### config.mk
export PLATFORM = ihp-sg13g2
export DESIGN_NAME = fft_stream_framer
export DESIGN_NICKNAME = d
export VERILOG_FILES = /design/src/rtl/fft_stream_framer.sv
export SDC_FILE = /design/constraint.sdc
export NUM_CORES = 1
export LEC_CHECK = 0
export BUFFER_PORTS_ARGS = -buffer_cell sg13g2_buf_1
export CAP_MARGIN = 10
export CORE_MARGIN = 20
export CORE_UTILIZATION = 40
export CTS_CLUSTER_SIZE = 7
export DETAILED_ROUTE_END_ITERATION = 7
export GPL_ROUTABILITY_DRIVEN = 0
export SYNTH_ARGS = -nofsm -noshare
export SYNTH_HDL_FRONTEND = slang
export SYNTH_SLANG_ARGS = --single-unit
### constraint.sdc
create_clock -name clk -period 1.2 [get_ports clk]
set_input_delay 0.06 -clock clk [delete_from_list [all_inputs] [get_ports clk]]
set_output_delay 0.06 -clock clk [all_outputs]
set_load 0.005 [all_outputs]
### src/rtl/fft_stream_framer.sv
// Streaming framer ahead of fft_int: cuts a valid/ready sample stream into 2**pow_sel packets
// with sop/eop framing, zero-pad flush, round-robin channel tag and a one-entry skid buffer.
module fft_stream_framer #(
    parameter int DATA_WIDTH = 14,
    parameter int POW_MIN    = 6,
    parameter int POW_MAX    = 12,
    parameter int CHANNELS   = 1
) (
    input  logic                         clk,
    input  logic                         aclr_n,
    input  logic [3:0]                   pow_sel,
    input  logic                         flush,
    input  logic                         in_valid,
    output logic                         in_ready,
    input  logic signed [DATA_WIDTH-1:0] in_Re,
    input  logic signed [DATA_WIDTH-1:0] in_Im,
    output logic                         source_sop,
    output logic                         source_eop,
    output logic                         source_valid,
    input  logic                         source_ready,
    output logic signed [DATA_WIDTH-1:0] source_Re,
    output logic signed [DATA_WIDTH-1:0] source_Im,
    output logic [3:0]                   source_channel,
    output logic                         error
);

    localparam int CW = POW_MAX;
    localparam logic [1:0]    S_IDLE   = 2'd0;
    localparam logic [1:0]    S_RUN    = 2'd1;
    localparam logic [1:0]    S_PAD    = 2'd2;
    localparam logic [3:0]    P_MIN    = 4'(POW_MIN);
    localparam logic [3:0]    P_MAX    = 4'(POW_MAX);
    localparam logic [3:0]    CH_LAST  = 4'(CHANNELS - 1);
    localparam logic [CW-1:0] CNT_ONE  = CW'(1);

    logic [1:0]                   r_state;
    logic [CW-1:0]                r_cnt;
    logic [CW-1:0]                r_nm1;
    logic                         r_in_ready;
    logic                         r_out_valid;
    logic                         r_out_sop;
    logic                         r_out_eop;
    logic signed [DATA_WIDTH-1:0] r_out_re;
    logic signed [DATA_WIDTH-1:0] r_out_im;
    logic                         r_skid_full;
    logic                         r_skid_sop;
    logic                         r_skid_eop;
    logic                         r_skid_err;
    logic signed [DATA_WIDTH-1:0] r_skid_re;
    logic signed [DATA_WIDTH-1:0] r_skid_im;
    logic [3:0]                   r_chan;
    logic                         r_error;

    logic                         w_in_xfer;
    logic                         w_out_xfer;
    logic                         w_out_free;
    logic                         w_skid_pop;
    logic                         w_skid_fill;
    logic                         w_skid_full_nxt;
    logic                         w_pow_bad;
    logic [3:0]                   w_pow_eff;
    logic [CW-1:0]                w_nm1_new;
    logic                         w_push;
    logic                         w_push_sop;
    logic                         w_push_eop;
    logic                         w_push_err;
    logic signed [DATA_WIDTH-1:0] w_push_re;
    logic signed [DATA_WIDTH-1:0] w_push_im;
    logic [1:0]                   w_state_nxt;
    logic [CW-1:0]                w_cnt_nxt;
    logic [CW-1:0]                w_nm1_nxt;

    assign w_in_xfer  = in_valid && r_in_ready;
    assign w_out_xfer = r_out_valid && source_ready;
    assign w_out_free = !r_out_valid || w_out_xfer;

    // Out-of-range exponents are clamped; the flag rides along with the sop sample.
    assign w_pow_bad = (pow_sel < P_MIN) || (pow_sel > P_MAX);
    assign w_pow_eff = (pow_sel < P_MIN) ? P_MIN : ((pow_sel > P_MAX) ? P_MAX : pow_sel);
    assign w_nm1_new = CW'((32'd1 << w_pow_eff) - 32'd1);

    // NOTE: every signal driven here gets a default first, so no path leaves it
    // unassigned and no latch is inferred.
    always_comb begin
        w_push      = 1'b0;
        w_push_sop  = 1'b0;
        w_push_eop  = 1'b0;
        w_push_err  = 1'b0;
        w_push_re   = in_Re;
        w_push_im   = in_Im;
        w_state_nxt = r_state;
        w_cnt_nxt   = r_cnt;
        w_nm1_nxt   = r_nm1;
        case (r_state)
            S_IDLE: begin
                if (w_in_xfer) begin
                    w_push      = 1'b1;
                    w_push_sop  = 1'b1;
                    w_push_err  = w_pow_bad;
                    w_nm1_nxt   = w_nm1_new;
                    w_cnt_nxt   = CNT_ONE;
                    w_state_nxt = S_RUN;
                end
            end
            S_RUN: begin
                if (w_in_xfer) begin
                    w_push     = 1'b1;
                    w_push_eop = (r_cnt == r_nm1);
                    if (w_push_eop) begin
                        w_cnt_nxt   = '0;
                        w_state_nxt = S_IDLE;
                    end else begin
                        w_cnt_nxt = r_cnt + CNT_ONE;
                        if (flush) w_state_nxt = S_PAD;
                    end
                end else if (flush) begin
                    w_state_nxt = S_PAD;
                end
            end
            S_PAD: begin
                w_push_re = '0;
                w_push_im = '0;
                if (!r_skid_full) begin
                    w_push     = 1'b1;
                    w_push_eop = (r_cnt == r_nm1);
                    if (w_push_eop) begin
                        w_cnt_nxt   = '0;
                        w_state_nxt = S_IDLE;
                    end else begin
                        w_cnt_nxt = r_cnt + CNT_ONE;
                    end
                end
            end
            default: begin
                w_cnt_nxt   = '0;
                w_state_nxt = S_IDLE;
            end
        endcase
    end

    // A push only happens while the skid is empty, so skid pop and push never coincide.
    assign w_skid_pop      = r_skid_full && w_out_free;
    assign w_skid_fill     = w_push && !w_out_free;
    assign w_skid_full_nxt = (r_skid_full && !w_out_free) || w_skid_fill;

    // NOTE: registered state uses non-blocking assignments so every flop samples
    // pre-edge values regardless of statement order.
    always_ff @(posedge clk or negedge aclr_n) begin
        if (!aclr_n) begin
            r_state     <= S_IDLE;
            r_cnt       <= '0;
            r_nm1       <= '0;
            r_in_ready  <= 1'b0;
            r_out_valid <= 1'b0;
            r_out_sop   <= 1'b0;
            r_out_eop   <= 1'b0;
            r_out_re    <= '0;
            r_out_im    <= '0;
            r_skid_full <= 1'b0;
            r_skid_sop  <= 1'b0;
            r_skid_eop  <= 1'b0;
            r_skid_err  <= 1'b0;
            r_skid_re   <= '0;
            r_skid_im   <= '0;
            r_chan      <= '0;
            r_error     <= 1'b0;
        end else begin
            r_state     <= w_state_nxt;
            r_cnt       <= w_cnt_nxt;
            r_nm1       <= w_nm1_nxt;
            r_in_ready  <= !w_skid_full_nxt && (w_state_nxt != S_PAD);
            r_skid_full <= w_skid_full_nxt;
            r_error     <= (w_push && w_out_free && w_push_err) || (w_skid_pop && r_skid_err);

            if (w_skid_pop) begin
                r_out_valid <= 1'b1;
                r_out_sop   <= r_skid_sop;
                r_out_eop   <= r_skid_eop;
                r_out_re    <= r_skid_re;
                r_out_im    <= r_skid_im;
            end else if (w_push && w_out_free) begin
                r_out_valid <= 1'b1;
                r_out_sop   <= w_push_sop;
                r_out_eop   <= w_push_eop;
                r_out_re    <= w_push_re;
                r_out_im    <= w_push_im;
            end else if (w_out_xfer) begin
                r_out_valid <= 1'b0;
            end

            if (w_skid_fill) begin
                r_skid_sop <= w_push_sop;
                r_skid_eop <= w_push_eop;
                r_skid_err <= w_push_err;
                r_skid_re  <= w_push_re;
                r_skid_im  <= w_push_im;
            end

            // The tag advances only once the eop sample has left, keeping it frame-stable.
            if (w_out_xfer && r_out_eop) begin
                r_chan <= (r_chan == CH_LAST) ? 4'd0 : r_chan + 4'd1;
            end
        end
    end

    assign in_ready       = r_in_ready;
    assign source_valid   = r_out_valid;
    assign source_sop     = r_out_sop;
    assign source_eop     = r_out_eop;
    assign source_Re      = r_out_re;
    assign source_Im      = r_out_im;
    assign source_channel = r_chan;
    assign error          = r_error;

endmodule

==> results of run 1 <==
## state kept, by name (all words and copies together), names as in the netlist
register	flops
source_valid	1
source_Re	14
r_skid_re	14
r_skid_im	14
source_channel	4
r_skid_eop	1
r_cnt	12
r_nm1	7
source_Im	14
error	1
r_state	2
in_ready	1
source_eop	1
r_skid_err	1
r_skid_sop	1
r_skid_full	1
source_sop	1
## routing by layer
metal | track usage | vias to the layer above | share of wire
Metal1 | - | 1976 | -
Metal2 | 0.1550 | 1706 | 0.53
Metal3 | 0.1104 | 37 | 0.46
Metal4 | 0.001567 | 0 | 0.015
Metal5 | 0 | - | 0
## placed cells by master, fill, tap and decap left out, types with 9 or more instances in the layout
cell type | synthesis | routed
buf_2 | 19 | 22
buf_16 | 0 | 16
xnor2_1 | 9 | 9
dlygate4sd3_1 | 0 | 28
nand2b_1 | 11 | 10
buf_1 | 7 | 119
nor2_1 | 43 | 43
dfrbpq_1 | 90 | 86
nand2_1 | 100 | 100
a21oi_1 | 35 | 35
o21ai_1 | 73 | 73
## path summary, 6_finish.rpt
check | from | to | cells past startpoint
worst max-delay path | r_cnt[1]$_DFFE_PN0P_ | source_eop$_DFFE_PN0P_ | 6
worst min-delay path | flush | r_state[0]$_DFF_PN0_ | 3
min in group asynchronous | aclr_n | r_nm1[6]$_DFFE_PN0P_ | 2
worst max register to register | r_cnt[1]$_DFFE_PN0P_ | source_eop$_DFFE_PN0P_ | 6
max in group asynchronous | aclr_n | source_Re[2]$_DFFE_PN0P_ | 3
worst min register to register | source_Im[12]$_DFFE_PN0P_ | source_Im[12]$_DFFE_PN0P_ | 2
## power by group
part	switching, mW	internal [mW]
logic	1.61	1.13
registers	0.376	5.58
clock network	0.941	2.01
## metrics by stage
step | instances | TNS (ps) | hold WS [ps] | power, mW | area [um2]
after floorplan | 462 | 0 | 157.0 | 7.675 | 7764
after global placement | 578 | 0 | 243.1 | 8.515 | 8611
after detailed placement | 578 | 0 | 247.2 | 8.617 | 8611
after CTS | 629 | 0 | 3.553 | 11.66 | 9850
after global routing | 631 | -0.009548 | 7.178 | 12.24 | 9910
final | 631 | 0 | 20.78 | 11.64 | 9910
## worst reg2reg max path: stages, from the launching register on
cell      delay [ps]
dfrbpq_1         220
and3_1           150
a22oi_1           90
or4_1            260
buf_4            110
nor4_1           140
nand2b_1          90
## cell families (layout without fill, tap and decap cells)
family | count (synthesis) | after routing | synth area share
multiplexers | 3 | 3 | 0.007011
AND/OR/NAND/NOR | 204 | 204 | 0.2141
AO/OA/AOI/OAI | 117 | 117 | 0.1400
buffers and inverters | 32 | 201 | 0.04113
XOR/XNOR | 16 | 16 | 0.02991
flip-flops | 90 | 90 | 0.5679
## layout make-up
cell class	instances	area [um2]
clock buffer	17	749.3
clock inverter	6	32.66
fill	1034	8967
inverter	2	10.89
multi-input combinational	340	3052
sequential	90	4416
timing repair buffer	176	1649
## repair_timing
action | CTS | global route
endpoints found under the setup margin | 0 | 26
setup buffers | 0 | 2
gates resized for setup | 0 | 14
hold endpoints to repair | 28 | 0
hold buffers | 28 | 0
==> reports/metrics.yaml, run 1 <==
antenna_cells: 0
drive_gt1_frac: 0.08716
synth-seq-area-share: 0.5679
num_rows: 36
vdd_drop_max_v: 0.02273
cts-root-buf: "buf_8"
cts_tree: "done"
cts_max_path_buffers: 2
synth.distinct_cells: 30
leakagePower_nw: 631.6
clk_latency_ps: 300
finalWirelength_um: 15240
drv_fanout: 1
routed-wl-metal4_um: 230
hold_class: "in2reg"
critPathKind: "reg2reg"
postLayoutCoreUtil: 0.5250
syn-num-nets: 499
layout_setup_ws_ps: 45.42
crit_path_top_delay_cell: "or4_1"
worstMarginPinSlew_ps: 227.4
antenna_found_initial: 0
crit_fanout: 4
grt_pass1_vias: 3815
metal3_length_um: 6999
grt_start_max_net_pins: 17
powerDensity_nw_per_um2: 1174
grt_pass1_wl_um: 23980
ys_warn_count: 1
synth.avg_cell_area_um2: 16.80
die_h_um: 179.3
clk_pin_slew_ps: 30
cp_slowest_stage_delay_ps: 260
num_tap_cells: 0
reg2reg_slack_ps: 50
cp.required_ps: 1380
outcome: "finished with violations"
place_ws_ps: 26.54
cp_data_arrival_time_ps: 1340
final_net_count: 664
synth_most_common_cell: "nand2_1"
synth_top_area_frac: 0.5679
synth_area_leaders: "dfrbpq_1, nand2_1, o21ai_1"
wl_per_cell_um: 24.15
ctsHtreeMaxLevel: 4
end_kind: "flip-flop"
grtUsageTotal: 0.06551
timing.final.crit_share: 0.9622
io_pins: 74
cts_sinks: 90
violations: "fanout limit"
netlist_area_um2: 7764
die-area_um2: 32160
grt_overflow: 0
hpwl_um: 11480
max_freq_ghz: 0.8661
drc: 0
first_pass_iters: 4
ant_nets: 0
setup_viol: 0
max_slew_margin: 0.9093
cts_made_buffers: 17
max_cap_violations: 0
die_x_um: 179.3
hold_viol: 0
setup.worst_path.start_class: "flip-flop"
area_growth_pct: 27.65
metal2Wirelength_um: 8006
min_period_ps: 1155
critPathBufInv: 1
finalMaxSlewViolations: 0
ys.flop_type: "dfrbpq_1"
synth_top_area_cell: "dfrbpq_1"
syn_inst: 462
netlist_top_cells_count: "nand2_1, dfrbpq_1, o21ai_1"
crit_chain: "and3_1, a22oi_1, or4_1, buf_4, nor4_1, nand2b_1"
port_buffers: 73
core_um2: 18880
synth_seq_cells: 90
fin_skew_ps: 15.46
drtIter0Drc: 175
start_util: 0.4113
vias: 3719
cp_top_family: "simple AND/OR/NAND/NOR gates"
viasPerCell: 5.894
(Power assumes the default switching activity.)
==> inputs of run 2 (changes only) <==
--- a/config.mk
+++ b/config.mk
@@ -12,6 +12,7 @@
 export CTS_CLUSTER_SIZE = 7
 export DETAILED_ROUTE_END_ITERATION = 7
 export GPL_ROUTABILITY_DRIVEN = 0
+export GPL_TIMING_DRIVEN = 0
 export SYNTH_ARGS = -nofsm -noshare
 export SYNTH_HDL_FRONTEND = slang
 export SYNTH_SLANG_ARGS = --single-unit
==> reports/metrics.yaml, run 2 (synthesized netlist as in run 1, its figures left out) <==
outcome: "finished with violations"
violations: "fanout limit"
drv_fanout: 1  # unchanged
timing.final.crit_share: 0.9956  # +0.03340
leakagePower_nw: 612.2  # -3.1%
core_um2: 18880  # unchanged
layout_setup_ws_ps: 5.338  # -40.08 ps
max_slew_margin: 0.9043  # -0.005040
fin_skew_ps: 5.511  # -9.953 ps
ant_nets: 0  # unchanged
antenna_cells: 0  # unchanged
fin_setup_tns_ps: 0  # unchanged
cts-root-buf: "buf_8"
grt_overflow: 0  # unchanged
grt_use_metal4: 0.001995  # +0.0004274
wl_per_cell_um: 25.85  # +7.1%
layoutNonFillerInstCount: 646  # +2.4%
die-area_um2: 32160  # unchanged
critPathKind: "reg2reg"
layout_common_cells: "buf_1, nand2_1, dfrbpq_1"
grt_pass1_vias: 3956  # +3.7%
grtUsageTotal: 0.07043  # +0.004924
vdd_drop_max_v: 0.07219  # +220%
num_rows: 36  # unchanged
viasPerCell: 5.882  # -0.19%
switchingPower_mw: 3.229  # +10%
critPathBufInv: 6  # +5
combPwrFrac: 0.294  # +0.059
powerDensity_nw_per_um2: 1213  # +3.3%
min_period_ps: 1195  # +40.08 ps
grt_start_max_net_pins: 17  # unchanged
hpwl_um: 12170  # +6.0%
clkPwrFrac: 0.233  # -0.020
die_h_um: 179.3  # unchanged
cts_sinks: 90  # unchanged
worstMarginPinSlew_ps: 240.0  # +12.64 ps
clk_pin_slew_ps: 30  # about the same
area_growth_pct: 33.98
drc: 0  # unchanged
setup_viol: 0  # unchanged
cp_common_cell: "buf_16"
cp_slowest_stage_delay_ps: 200  # -60 ps
io_pins: 74  # unchanged
first_pass_iters: 4  # unchanged
drtIter0Drc: 157  # -10%
cp_data_arrival_time_ps: 1370  # +30 ps
cts_tree: "done"
swShare: 0.2559  # +0.004830
rsz0062_at_grt: "true"
crit_chain: "buf_8, nand2b_2, nand2b_1, o21ai_1, buf_4, buf_8, buf_16, buf_16, buf_16, o21ai_1"
cp_top_family: "buffers and inverters"
max_cap_violations: 0  # unchanged
final_net_count: 679  # +2.3%
cp.required_ps: 1370  # about the same
max_freq_ghz: 0.8371  # -3.4%
final_common_cell: "buf_1"
hold_viol: 0  # unchanged
clk_latency_ps: 290  # about the same
crit_path_top_delay_cell: "dfrbpq_2"
place_ws_ps: -488.6  # -515.2 ps
cts_made_buffers: 17  # unchanged
vias: 3800  # +2.2%
internal-power_mw: 9.385  # +7.7%
cts_max_path_buffers: 2  # unchanged
seqPwrFrac: 0.473  # -0.039
num_tap_cells: 0  # unchanged
antenna_found_initial: 0  # unchanged
finalMaxSlewViolations: 0  # unchanged
die_x_um: 179.3  # unchanged
dp.cells: 575  # -0.52%
crit_fanout: 8  # +4
metal2_usage: 0.1722  # +0.01724
end_kind: "flip-flop"
grt_pass1_wl_um: 25690  # +7.1%
ctsHtreeMaxLevel: 4  # unchanged
hold_class: "in2reg"
port_buffers: 73  # unchanged
finalWirelength_um: 16700  # +9.6%
n_fill_cell: 1006  # -2.7%
drive_gt1_frac: 0.1424  # +0.05525
setup.worst_path.start_class: "flip-flop"
grtUsagemetal3: 0.1141  # +0.003741
top_usage_layer: "Metal2"
start_util: 0.4113  # unchanged
[run 2: changes by cell type in the layout (fill, tap and decap cells not counted), moves of 3 or more]
cell | before | now
buf_8 | 4 | 14
buf_4 | 4 | 7
nor2_1 | 43 | 37
nor2_2 | 1 | 7
nand2_2 | 0 | 6
dfrbpq_2 | 4 | 7
buf_16 | 16 | 19
dfrbpq_1 | 86 | 83
nand2_1 | 100 | 94
[run 2: power groups by stage]
| stage | logic (mW) | clock network, mW | registers [mW] |
|---|---|---|---|
| floorplan | 1.78 | 0 | 5.89 |
| global placement | 2.59 | 0 | 5.96 |
| detailed placement | 2.84 | 0 | 5.96 |
| CTS | 3.23 | 2.99 | 5.95 |
| global route | 4.08 | 3.10 | 6.04 |
| finish | 3.70 | 2.95 | 5.96 |
[run 2: final cells by class]
| class | count | area [um2] | area share |
|---|---|---|---|
| Clock inverter | 6 | 32.66 | 0.003140 |
| Multi-Input combinational cell | 340 | 3130 | 0.3009 |
| Timing Repair Buffer | 165 | 1711 | 0.1645 |
| Inverter | 2 | 10.89 | 0.001047 |
| Sequential cell | 90 | 4422 | 0.4251 |
| Buffer | 26 | 346.6 | 0.03332 |
| Clock buffer | 17 | 749.3 | 0.07204 |
[run 2: path summary, 6_finish.rpt]
check                                       endpoint  slack, ps  cells after the start                     start
hold / removal                  r_state[0]$_DFF_PN0_         20                      3                     flush
setup reg to reg           source_Im[13]$_DFFE_PN0P_          5                     10      r_state[0]$_DFF_PN0_
max in group asynchronous   source_Im[8]$_DFFE_PN0P_        350                      5                    aclr_n
setup / recovery           source_Im[13]$_DFFE_PN0P_          5                     10      r_state[0]$_DFF_PN0_
hold reg to reg             source_Im[9]$_DFFE_PN0P_        280                      2  source_Im[9]$_DFFE_PN0P_
min in group asynchronous   source_Re[4]$_DFFE_PN0P_        300                      3                    aclr_n
[run 2: worst reg2reg max path, stage by stage, from the launching register on]
cell and delay [ps]:
dfrbpq_2 200, buf_8 80, nand2b_2 100, nand2b_1 90, o21ai_1 120, buf_4 150, buf_8 80, buf_16 70
buf_16 70, buf_16 70, o21ai_1 60
[run 2: metrics by stage]
| stage | hold slack, ps | total power [mW] | cell area [um2] | utilization |
|---|---|---|---|---|
| after floorplan | 157.0 | 7.675 | 7764 | - |
| after global placement | 246.4 | 8.548 | 8294 | 0.4394 |
| after detailed placement | 251.4 | 8.796 | 8584 | 0.4547 |
| after CTS | 7.445 | 12.17 | 10080 | 0.5341 |
| after global routing | 24.47 | 13.22 | 10400 | 0.5510 |
| final | 16.23 | 12.61 | 10400 | 0.5510 |
[run 2: routing by layer]
metal / share of wire / vias to the layer above / routed length, um
Metal1: - / 2006 / -
Metal2: 0.54 / 1735 / 9024
Metal3: 0.44 / 59 / 7343
Metal4: 0.020 / 0 / 331
Metal5: 0 / - / 0
[run 2: repair_timing]
action                                  in CTS  in global routing
resized for setup                           46                 36
endpoints found under the setup margin      76                 68
setup buffers                               12                 12
cloned                                       0                  0
pin swaps                                    9                 20
hold endpoints to repair                    28                  0
hold buffers                                28                  0
==> inputs of run 3 (changes only) <==
--- a/config.mk
+++ b/config.mk
@@ -13,6 +13,7 @@
 export DETAILED_ROUTE_END_ITERATION = 7
 export GPL_ROUTABILITY_DRIVEN = 0
 export GPL_TIMING_DRIVEN = 0
+export PLACE_DENSITY = 0.61
 export SYNTH_ARGS = -nofsm -noshare
 export SYNTH_HDL_FRONTEND = slang
 export SYNTH_SLANG_ARGS = --single-unit
==> reports/metrics.yaml, run 3 (synthesized netlist as in run 1, its figures left out) <==
viasPerCell: 5.838  # -0.75%
fin_setup_tns_ps: 0  # unchanged
hold_class: "in2reg"
die_x_um: 179.3  # unchanged
grt_overflow: 0  # unchanged
core_um2: 18880  # unchanged
cts_max_path_buffers: 2  # unchanged
grt_use_metal4: 0  # -0.001995
grt_pass1_vias: 3927  # -0.73%
reg2reg_slack_ps: 10  # about the same
postPlaceCellArea_um2: 8591  # about the same
setup.worst_path.start_class: "flip-flop"
drive_gt1_frac: 0.1462  # +0.003739
leakagePower_nw: 604.5  # -1.3%
wl_per_cell_um: 25.81  # -0.17%
antenna_found_initial: 0  # unchanged
grtUsageTotal: 0.07146  # +0.001028
io_pins: 74  # unchanged
reg2regPathDepth: 10  # unchanged
area_growth_pct: 34.17
swShare: 0.2556  # -0.0003474
num_rows: 36  # unchanged
start_util: 0.4113  # unchanged
layout_common_cells: "buf_1, nand2_1, dfrbpq_1"
powerDensity_nw_per_um2: 1203  # -0.81%
min_period_ps: 1186  # -8.792 ps
cp_data_arrival_time_ps: 1350  # -20 ps
final_common_cell: "buf_1"
grt_start_max_net_pins: 17  # unchanged
stdcell_area_um2: 10420  # +0.14%
worstMarginPinSlew_ps: 277.6  # +37.59 ps
place_ws_ps: -488.6  # +0.07100 ps
seqPwrFrac: 0.478  # +0.005
cts_tree: "done"
finalMaxSlewViolations: 0  # unchanged
metal2_usage: 0.1758  # +0.003562
vdd_drop_max_v: 0.01561  # -78%
finalWirelength_um: 16770  # +0.44%
grtUsagemetal3: 0.1165  # +0.002421
cts_made_buffers: 17  # unchanged
end_kind: "flip-flop"
num_tap_cells: 0  # unchanged
internal-power_mw: 9.326  # -0.63%
first_pass_iters: 4  # unchanged
drv_fanout: 1  # unchanged
cts_sinks: 90  # unchanged
final_net_count: 683  # +0.59%
clk_latency_ps: 290  # about the same
drc: 0  # unchanged
max_slew_margin: 0.8893  # -0.01499
die-area_um2: 32160  # unchanged
outcome: "finished with violations"
hold_depth: 3  # unchanged
holdPathEnd: "error$_DFF_PN0_"
ant_nets: 0  # unchanged
layout_setup_ws_ps: 14.13  # +8.792 ps
drtIter0Drc: 151  # -3.8%
timing.rr.end: "source_Re[11]$_DFFE_PN0P_"
grt_pass1_wl_um: 25470  # -0.84%
antenna_cells: 0  # unchanged
die_h_um: 179.3  # unchanged
crit_fanout: 8  # unchanged
top_usage_layer: "Metal2"
clk_pin_slew_ps: 30  # about the same
rsz0062_at_grt: "true"
port_buffers: 73  # unchanged
hpwl_um: 12250  # +0.65%
switchingPower_mw: 3.203  # -0.81%
power.total_mw: 12.53  # -0.68%
ctsHtreeMaxLevel: 4  # unchanged
cp.required_ps: 1360  # about the same
fin_skew_ps: 3.488  # -2.024 ps
min_from: "source_ready"
max_freq_ghz: 0.8433  # +0.74%
vias: 3795  # -0.13%
critPathKind: "reg2reg"
timing.final.crit_share: 0.9882  # -0.007327
r2r-start: "r_state[0]$_DFF_PN0_"
cts-root-buf: "buf_8"
violations: "fanout limit"
combPwrFrac: 0.287  # -0.007
setup_viol: 0  # unchanged
n_fill_cell: 1037  # +3.1%
max_cap_violations: 0  # unchanged
hold_viol: 0  # unchanged
clkPwrFrac: 0.235  # +0.002
## run 3: cell types whose count changed in the layout (fill, tap and decap cells not counted), sizes merged
cell and delta:
buf +3, dlygate4sd3 +1
## run 3: timing repair
action                                 4_1_cts  5_1_grt
setup buffers                               17       10
hold buffers                                29        0
pin swaps                                    7       13
resized for setup                           43       43
setup endpoints to repair                   75       68
endpoints found under the hold margin       29        0
## run 3: cell type report
type	count	area, um2	share of cell area
sequential	90	4427	0.4250
multi-input combinational	340	3128	0.3003
timing repair buffer	169	1753	0.1683
clock buffer	17	749.3	0.07194
buffer	26	315.7	0.03031
clock inverter	6	32.66	0.003135
inverter	2	10.89	0.001045
## run 3: worst max-delay path, stage by stage (launching register included)
cell,delay [ps]
dfrbpq_2,190
buf_8,80
nand2b_2,130
nand2b_1,70
o21ai_1,70
buf_2,110
buf_8,90
buf_16,80
buf_16,70
buf_16,70
o21ai_1,90
## run 3: metrics by stage
step,hold WS [ps],instances,util
after global routing,26.30,650,0.5518
after CTS,12.34,641,0.5347
after global placement,246.4,535,0.4394
after detailed placement,246.4,576,0.4551
after floorplan,157.0,462,-
final,20.62,650,0.5518
## run 3: worst max-delay path by stage
stage / end / depth (start not counted) / startpoint / slack, ps
floorplan: r_cnt[11]$_DFFE_PN0P_ / 7 / r_cnt[0]$_DFFE_PN0P_ / 80
global placement: source_Re[0]$_DFFE_PN0P_ / 1 / aclr_n / -1290
detailed placement: source_Re[12]$_DFFE_PN0P_ / 11 / r_state[0]$_DFF_PN0_ / -490
CTS: source_Im[13]$_DFFE_PN0P_ / 10 / r_state[0]$_DFF_PN0_ / -5
global route: source_Re[12]$_DFFE_PN0P_ / 10 / r_state[0]$_DFF_PN0_ / -50
finish: source_Re[11]$_DFFE_PN0P_ / 10 / r_state[0]$_DFF_PN0_ / 10
## run 3: per-layer routing
layer	routed length [um]	vias up
Metal4	283	0
Metal5	0	-
Metal2	9022	1736
Metal3	7468	52
Metal1	-	2007
## run 3: power groups by stage
stage / clock, mW / sequential [mW] / combinational, mW
6_report: 2.95 / 5.98 / 3.60
3_3_place_gp: 0 / 5.96 / 2.59
4_1_cts: 2.99 / 5.96 / 3.18
5_1_grt: 3.10 / 6.06 / 3.98
3_5_place_dp: 0 / 5.96 / 2.84
2_1_floorplan: 0 / 5.89 / 1.78
